<file path="src/rtl/membus_bridge_if.sv">
// membus_bridge_if: membus slave-port and Avalon-MM master signals of the bridge.
interface membus_bridge_if;
  logic        i_membus_rq_cyc, i_membus_rd_rq, i_membus_wr_rq, i_membus_rd_rs, i_membus_wr_rs;
  logic [17:0] i_membus_ma;
  logic [35:0] i_membus_mb_in;
  logic        o_membus_addr_ack, o_membus_rd_valid, o_timeout;
  logic [35:0] o_membus_mb_out;
  logic [17:0] o_address;
  logic        o_read, o_write;
  logic [35:0] o_writedata;
  logic [35:0] i_readdata;
  logic        i_waitrequest;
  modport slave (
    input  i_membus_rq_cyc, i_membus_rd_rq, i_membus_wr_rq, i_membus_rd_rs, i_membus_wr_rs,
           i_membus_ma, i_membus_mb_in, i_readdata, i_waitrequest,
    output o_membus_addr_ack, o_membus_rd_valid, o_timeout, o_membus_mb_out,
           o_address, o_read, o_write, o_writedata
  );
  modport master (
    output i_membus_rq_cyc, i_membus_rd_rq, i_membus_wr_rq, i_membus_rd_rs, i_membus_wr_rs,
           i_membus_ma, i_membus_mb_in, i_readdata, i_waitrequest,
    input  o_membus_addr_ack, o_membus_rd_valid, o_timeout, o_membus_mb_out,
           o_address, o_read, o_write, o_writedata
  );
endinterface

</file>
<file path="src/rtl/membus_bridge.sv">
// membus_bridge: answers membus cycles for one memory select by issuing single Avalon-MM reads/writes.
module membus_bridge #(
  parameter logic [1:0] MEM_SEL    = 2'b00,
  parameter int         RS_TIMEOUT = 255
) (
  input logic            i_clk,
  input logic            i_reset,
  membus_bridge_if.slave bus
);
  typedef enum logic [2:0] {IDLE, RD, RDHOLD, WAITWR, WR} state_e;
  state_e      state_q, state_d;
  logic        armed_q, armed_d, wr_q, wr_d, abort_q, abort_d;
  logic [7:0]  cnt_q, cnt_d;
  logic [17:0] addr_q, addr_d;
  logic [35:0] wdata_q, wdata_d, mbout_q, mbout_d;
  logic        read_q, read_d, write_q, write_d, rdvalid_q, rdvalid_d, ack_q, ack_d, to_q, to_d;
  logic        rq, accept, waiting, expired, dropped, rd_done;
  assign rq      = bus.i_membus_rq_cyc;
  assign accept  = state_q == IDLE && rq && bus.i_membus_ma[17:16] == MEM_SEL &&
                   (bus.i_membus_rd_rq || bus.i_membus_wr_rq) && armed_q;
  assign waiting = state_q == RDHOLD || state_q == WAITWR;
  assign expired = waiting && cnt_q == 8'(RS_TIMEOUT - 1);
  // a processor that drops rq_cyc mid-read still gets the Avalon read finished, but silently
  assign dropped = abort_q || !rq;
  assign rd_done = state_q == RD && !bus.i_waitrequest && !dropped;
  always_ff @(posedge i_clk or posedge i_reset) begin
    if (i_reset) begin
      state_q   <= IDLE;
      armed_q   <= 1'b1;
      wr_q      <= 1'b0;
      abort_q   <= 1'b0;
      cnt_q     <= '0;
      addr_q    <= '0;
      wdata_q   <= '0;
      mbout_q   <= '0;
      read_q    <= 1'b0;
      write_q   <= 1'b0;
      rdvalid_q <= 1'b0;
      ack_q     <= 1'b0;
      to_q      <= 1'b0;
    end else begin
      state_q   <= state_d;
      armed_q   <= armed_d;
      wr_q      <= wr_d;
      abort_q   <= abort_d;
      cnt_q     <= cnt_d;
      addr_q    <= addr_d;
      wdata_q   <= wdata_d;
      mbout_q   <= mbout_d;
      read_q    <= read_d;
      write_q   <= write_d;
      rdvalid_q <= rdvalid_d;
      ack_q     <= ack_d;
      to_q      <= to_d;
    end
  end
  always_comb begin
    state_d = state_q;
    case (state_q)
      IDLE:    state_d = accept ? (bus.i_membus_rd_rq ? RD : WAITWR) : IDLE;
      RD:      state_d = bus.i_waitrequest ? RD : dropped ? IDLE : wr_q ? WAITWR : RDHOLD;
      RDHOLD:  state_d = (!rq || bus.i_membus_rd_rs || expired) ? IDLE : RDHOLD;
      WAITWR:  state_d = !rq ? IDLE : bus.i_membus_wr_rs ? WR :
                         (bus.i_membus_rd_rs || expired) ? IDLE : WAITWR;
      WR:      state_d = bus.i_waitrequest ? WR : IDLE;
      default: state_d = IDLE;
    endcase
  end
  always_comb begin
    armed_d   = !rq || (armed_q && !accept);
    wr_d      = accept ? bus.i_membus_wr_rq : wr_q;
    abort_d   = state_d == RD && ((state_q == RD && abort_q) || !rq);
    cnt_d     = state_d != state_q ? '0 : waiting ? cnt_q + 8'd1 : cnt_q;
    addr_d    = accept ? bus.i_membus_ma : addr_q;
    wdata_d   = state_q == WAITWR && state_d == WR ? bus.i_membus_mb_in : wdata_q;
    mbout_d   = rd_done ? bus.i_readdata : mbout_q;
    read_d    = state_d == RD;
    write_d   = state_d == WR;
    rdvalid_d = rd_done || ((state_d == RDHOLD || state_d == WAITWR) && rdvalid_q);
    ack_d     = rd_done || (accept && !bus.i_membus_rd_rq);
    to_d      = expired && state_d == IDLE && rq && !bus.i_membus_rd_rs;
  end
  assign bus.o_membus_addr_ack = ack_q;
  assign bus.o_membus_rd_valid = rdvalid_q;
  assign bus.o_membus_mb_out   = mbout_q;
  assign bus.o_timeout         = to_q;
  assign bus.o_address         = addr_q;
  assign bus.o_read            = read_q;
  assign bus.o_write           = write_q;
  assign bus.o_writedata       = wdata_q;
endmodule

</file>
<file path="src/flat_wrapper.sv">
// flat-port wrapper written by rule: the top's interface ports become plain ports
module membus_bridge_flat 
#(
  parameter logic [1:0] MEM_SEL    = 2'b00,
  parameter int         RS_TIMEOUT = 255
)
  (i_clk, i_reset, bus_i_membus_rq_cyc, bus_i_membus_rd_rq, bus_i_membus_wr_rq, bus_i_membus_rd_rs, bus_i_membus_wr_rs, bus_i_membus_ma, bus_i_membus_mb_in, bus_i_readdata, bus_i_waitrequest, bus_o_membus_addr_ack, bus_o_membus_rd_valid, bus_o_timeout, bus_o_membus_mb_out, bus_o_address, bus_o_read, bus_o_write, bus_o_writedata);
  membus_bridge_if bus_i ();
  input logic i_clk;
  input logic i_reset;
  input wire logic [$bits(bus_i.i_membus_rq_cyc)-1:0] bus_i_membus_rq_cyc;
  input wire logic [$bits(bus_i.i_membus_rd_rq)-1:0] bus_i_membus_rd_rq;
  input wire logic [$bits(bus_i.i_membus_wr_rq)-1:0] bus_i_membus_wr_rq;
  input wire logic [$bits(bus_i.i_membus_rd_rs)-1:0] bus_i_membus_rd_rs;
  input wire logic [$bits(bus_i.i_membus_wr_rs)-1:0] bus_i_membus_wr_rs;
  input wire logic [$bits(bus_i.i_membus_ma)-1:0] bus_i_membus_ma;
  input wire logic [$bits(bus_i.i_membus_mb_in)-1:0] bus_i_membus_mb_in;
  input wire logic [$bits(bus_i.i_readdata)-1:0] bus_i_readdata;
  input wire logic [$bits(bus_i.i_waitrequest)-1:0] bus_i_waitrequest;
  output wire logic [$bits(bus_i.o_membus_addr_ack)-1:0] bus_o_membus_addr_ack;
  output wire logic [$bits(bus_i.o_membus_rd_valid)-1:0] bus_o_membus_rd_valid;
  output wire logic [$bits(bus_i.o_timeout)-1:0] bus_o_timeout;
  output wire logic [$bits(bus_i.o_membus_mb_out)-1:0] bus_o_membus_mb_out;
  output wire logic [$bits(bus_i.o_address)-1:0] bus_o_address;
  output wire logic [$bits(bus_i.o_read)-1:0] bus_o_read;
  output wire logic [$bits(bus_i.o_write)-1:0] bus_o_write;
  output wire logic [$bits(bus_i.o_writedata)-1:0] bus_o_writedata;
  assign bus_i.i_membus_rq_cyc = bus_i_membus_rq_cyc;
  assign bus_i.i_membus_rd_rq = bus_i_membus_rd_rq;
  assign bus_i.i_membus_wr_rq = bus_i_membus_wr_rq;
  assign bus_i.i_membus_rd_rs = bus_i_membus_rd_rs;
  assign bus_i.i_membus_wr_rs = bus_i_membus_wr_rs;
  assign bus_i.i_membus_ma = bus_i_membus_ma;
  assign bus_i.i_membus_mb_in = bus_i_membus_mb_in;
  assign bus_i.i_readdata = bus_i_readdata;
  assign bus_i.i_waitrequest = bus_i_waitrequest;
  assign bus_o_membus_addr_ack = bus_i.o_membus_addr_ack;
  assign bus_o_membus_rd_valid = bus_i.o_membus_rd_valid;
  assign bus_o_timeout = bus_i.o_timeout;
  assign bus_o_membus_mb_out = bus_i.o_membus_mb_out;
  assign bus_o_address = bus_i.o_address;
  assign bus_o_read = bus_i.o_read;
  assign bus_o_write = bus_i.o_write;
  assign bus_o_writedata = bus_i.o_writedata;
  membus_bridge #(.MEM_SEL(MEM_SEL), .RS_TIMEOUT(RS_TIMEOUT)) u_core (.i_clk(i_clk), .i_reset(i_reset), .bus(bus_i));
endmodule
</file>
<file path="config.mk">
export PLATFORM = ihp-sg13g2
export DESIGN_NAME = membus_bridge_flat
export DESIGN_NICKNAME = d
export VERILOG_FILES = /design/src/rtl/membus_bridge_if.sv /design/src/rtl/membus_bridge.sv /design/src/flat_wrapper.sv
export SDC_FILE = /design/constraint.sdc
export NUM_CORES = 1
export LEC_CHECK = 0
export ABC_AREA = 1
export BUFFER_PORTS_ARGS = -buffer_cell sg13g2_buf_2
export CORE_ASPECT_RATIO = 1.5
export CORE_UTILIZATION = 49
export DETAILED_ROUTE_END_ITERATION = 8
export GPL_TIMING_DRIVEN = 0
export PLACE_DENSITY = 0.82
export SYNTH_ARGS = -nofsm -noshare
export SYNTH_HDL_FRONTEND = slang
export SYNTH_SLANG_ARGS = --single-unit
</file>
<file path="constraint.sdc">
create_clock -name i_clk -period 3.4 [get_ports i_clk]
set_input_delay 0.68 -clock i_clk [delete_from_list [all_inputs] [get_ports i_clk]]
set_output_delay 0.68 -clock i_clk [all_outputs]
set_load 0.02 [all_outputs]
</file>
==> metrics.txt <==
register area share after synthesis 0.6710; final worst slack 1589 ps; period utilization 0.5326; critical path startpoint category input pin; Core Region 0.01560 mm²; Filler Cells Inserted 696; Slew @ Worst Pin 301.0 ps; Worst EP required 3570 ps; Peak Freq 552.2 MHz; Vert. Die Dim 190.4 µm; Site Rows 40; Max Cap Violations 0; H-tree depth 4; clock-pin transition on the worst setup and hold timing paths 30 ps; Die X 138.6 µm; initial antenna violation count 0; Area Overhead vs Synth 34.44%; Rel. slew slack 0.8800; clk sinks 108; VDD IR max 6599 µV; DRC 0; commonest non-fill, non-tap cells in the layout 194 x buf_2, 108 x dfrbpq_1, 88 x mux2_1; RSZ-0062 raised after global routing no; most common cell after layout, fill and taps aside buf_2; failing checks fanout limit; Worst Path Max Fanout 8; CTS Root Cell buf_8; synthesized area 0.007885 mm²; Antenna Nets Post-Route 0; minimum clock period 1811 ps; Vias per Instance 5.677; Metal4 wire len 537 µm; global-route usage over all layers 0.08976; Ports 193; Antenna diodes 0; Min-Delay Path Class flip-flop to flip-flop; synthesized instance count 301; Well-Tap Cells 0; Metal2 Wirelength 10.67 mm; Clock Tree Buf Depth 2; initial core utilization 0.5053; fin. max-slew vios 0; drt pass-1 iters 4; grt total ovfl 0; final-report hold violation count 0; vias in the first global route 3240; Clock Skew 2.992 ps; syn nets 399; Crit. End Element flip-flop; Metal3 WL post-DR 6.149 mm; Yosys reg bits 108; # setup viols final 0; nets 638; Yosys top cell by area dfrbpq_1; pins over their fanout limit 1; Leak 401.6 nW; largest net degree at the start of global routing 17; yosys warns 1; full die area 0.02638 mm²; # port buffers 192; hold-fix buffers at CTS 0; Yosys cell types 23; WL/cell 32.02 µm; RD Place Congestion 0.5407; first-pass GRT wire length 25.29 mm; share of layout cells above drive strength 1 0.4207; setup TNS 0 ps; Clk Latency, worst-skew pair 290 ps; critical path class input pin to flip-flop; # Post-CTS Setup Buffers 0; post_cts resized 0; arrival time worst endpoint 1980 ps; synth top area cells dfrbpq_1 67%, mux2_1 20%, buf_8 2.1%, nand2_1 1.4%, nor3_1 1.3%; synthesized area per cell 26.20 µm²; vias 3077; Yosys top cell area share 0.6710; HPWL Detailed 14.33 mm; TritonCTS Buffers 17; status finished with violations; wirelength, routed 17.35 mm; Initial DRC Count 224; CTS tree done; pwr/cell area 395.3 mW/mm²; Place WS 1267 ps
## power breakdown
part	switching, mW	internal (mW)
clock network	0.344	0.707
logic	0.419	0.386
registers	0.119	2.22
## synthesized netlist by cell type
master	instances
buf_4	1
nor2_1	11
nand3b_1	1
buf_8	7
nand2_2	2
nand3_1	8
nor2_2	5
xnor2_1	3
inv_4	1
a22oi_1	1
dfrbpq_1	108
nor2b_1	3
o21ai_1	4
nand2b_1	2
buf_2	2
xor2_1	2
inv_1	17
nor4_1	1
nand2_1	15
a21oi_1	7
inv_2	1
nor3_1	11
mux2_1	88
## worst max-delay path: stages
cell and delay, ps:
buf_2 80, inv_1 100, nor3_1 60, nand2_1 80, buf_4 130, buf_1 260, buf_8 160, buf_1 220
mux2_1 220
## kinds of logic (layout without fill, tap and decap cells)
logic type | Yosys count | after routing | share of synthesized area
buffers and inverters | 29 | 270 | 0.03912
AND/OR/NAND/NOR | 59 | 59 | 0.06420
multiplexers | 88 | 88 | 0.2025
AO/OA/AOI/OAI | 12 | 12 | 0.01403
XOR/XNOR | 5 | 5 | 0.009204
flip-flops | 108 | 108 | 0.6710
## metal layers
layer,up-vias,share of wire,track usage
Metal1,1608,-,-
Metal2,1399,0.61,0.2638
Metal3,70,0.35,0.1127
Metal4,0,0.031,0.002829
Metal5,-,0,0
## registers in the layout (all words and copies together) (netlist names)
register,count
u_core.bus.o_membus_mb_out,36
u_core.bus.o_writedata,36
u_core.bus.o_address,18
u_core.cnt_q,8
u_core.state_q,3
u_core.abort_q,1
u_core.armed_q,1
u_core.bus.o_membus_addr_ack,1
u_core.bus.o_membus_rd_valid,1
u_core.bus.o_read,1
u_core.bus.o_timeout,1
u_core.wr_q,1
## worst paths after layout
kind / start / cells past startpoint / slack, ps / end
worst max-delay path: bus_i_membus_rq_cyc / 9 / 1590 / u_core.bus.o_membus_mb_out[27]
worst min-delay path: u_core.bus.o_address[16] / 1 / 270 / u_core.bus.o_address[16]
worst max register to register: u_core.state_q[1] / 9 / 1710 / u_core.bus.o_writedata[1]
worst min register to register: u_core.bus.o_address[16] / 1 / 270 / u_core.bus.o_address[16]
max in group asynchronous: i_reset / 5 / 2030 / u_core.bus.o_address[16]
min in group asynchronous: i_reset / 3 / 780 / u_core.bus.o_membus_mb_out[5]
## layout make-up
cell class / count / area (µm²) / area share
repair buffers: 220 / 1945 / 0.1835
clock inverters: 4 / 21.77 / 0.002054
clock buffers: 17 / 749.3 / 0.07068
inverters: 19 / 110.7 / 0.01044
flip-flops and latches: 108 / 5291 / 0.4991
plain buffers: 10 / 197.8 / 0.01865
multi-input cells: 164 / 2286 / 0.2156
## metrics by stage
stage	utilization	cells	cell area, µm²	hold WS (ps)	power (mW)
2_1_floorplan	-	301	7885	272.5	2.766
3_5_place_dp	0.6300	521	9830	270.2	3.164
4_1_cts	0.6794	542	10600	278.0	4.223
6_report	0.6794	542	10600	274.5	4.190
5_1_grt	0.6794	542	10600	289.8	4.329
3_3_place_gp	0.6170	493	9627	266.2	3.142
(Power assumes the default switching activity.)
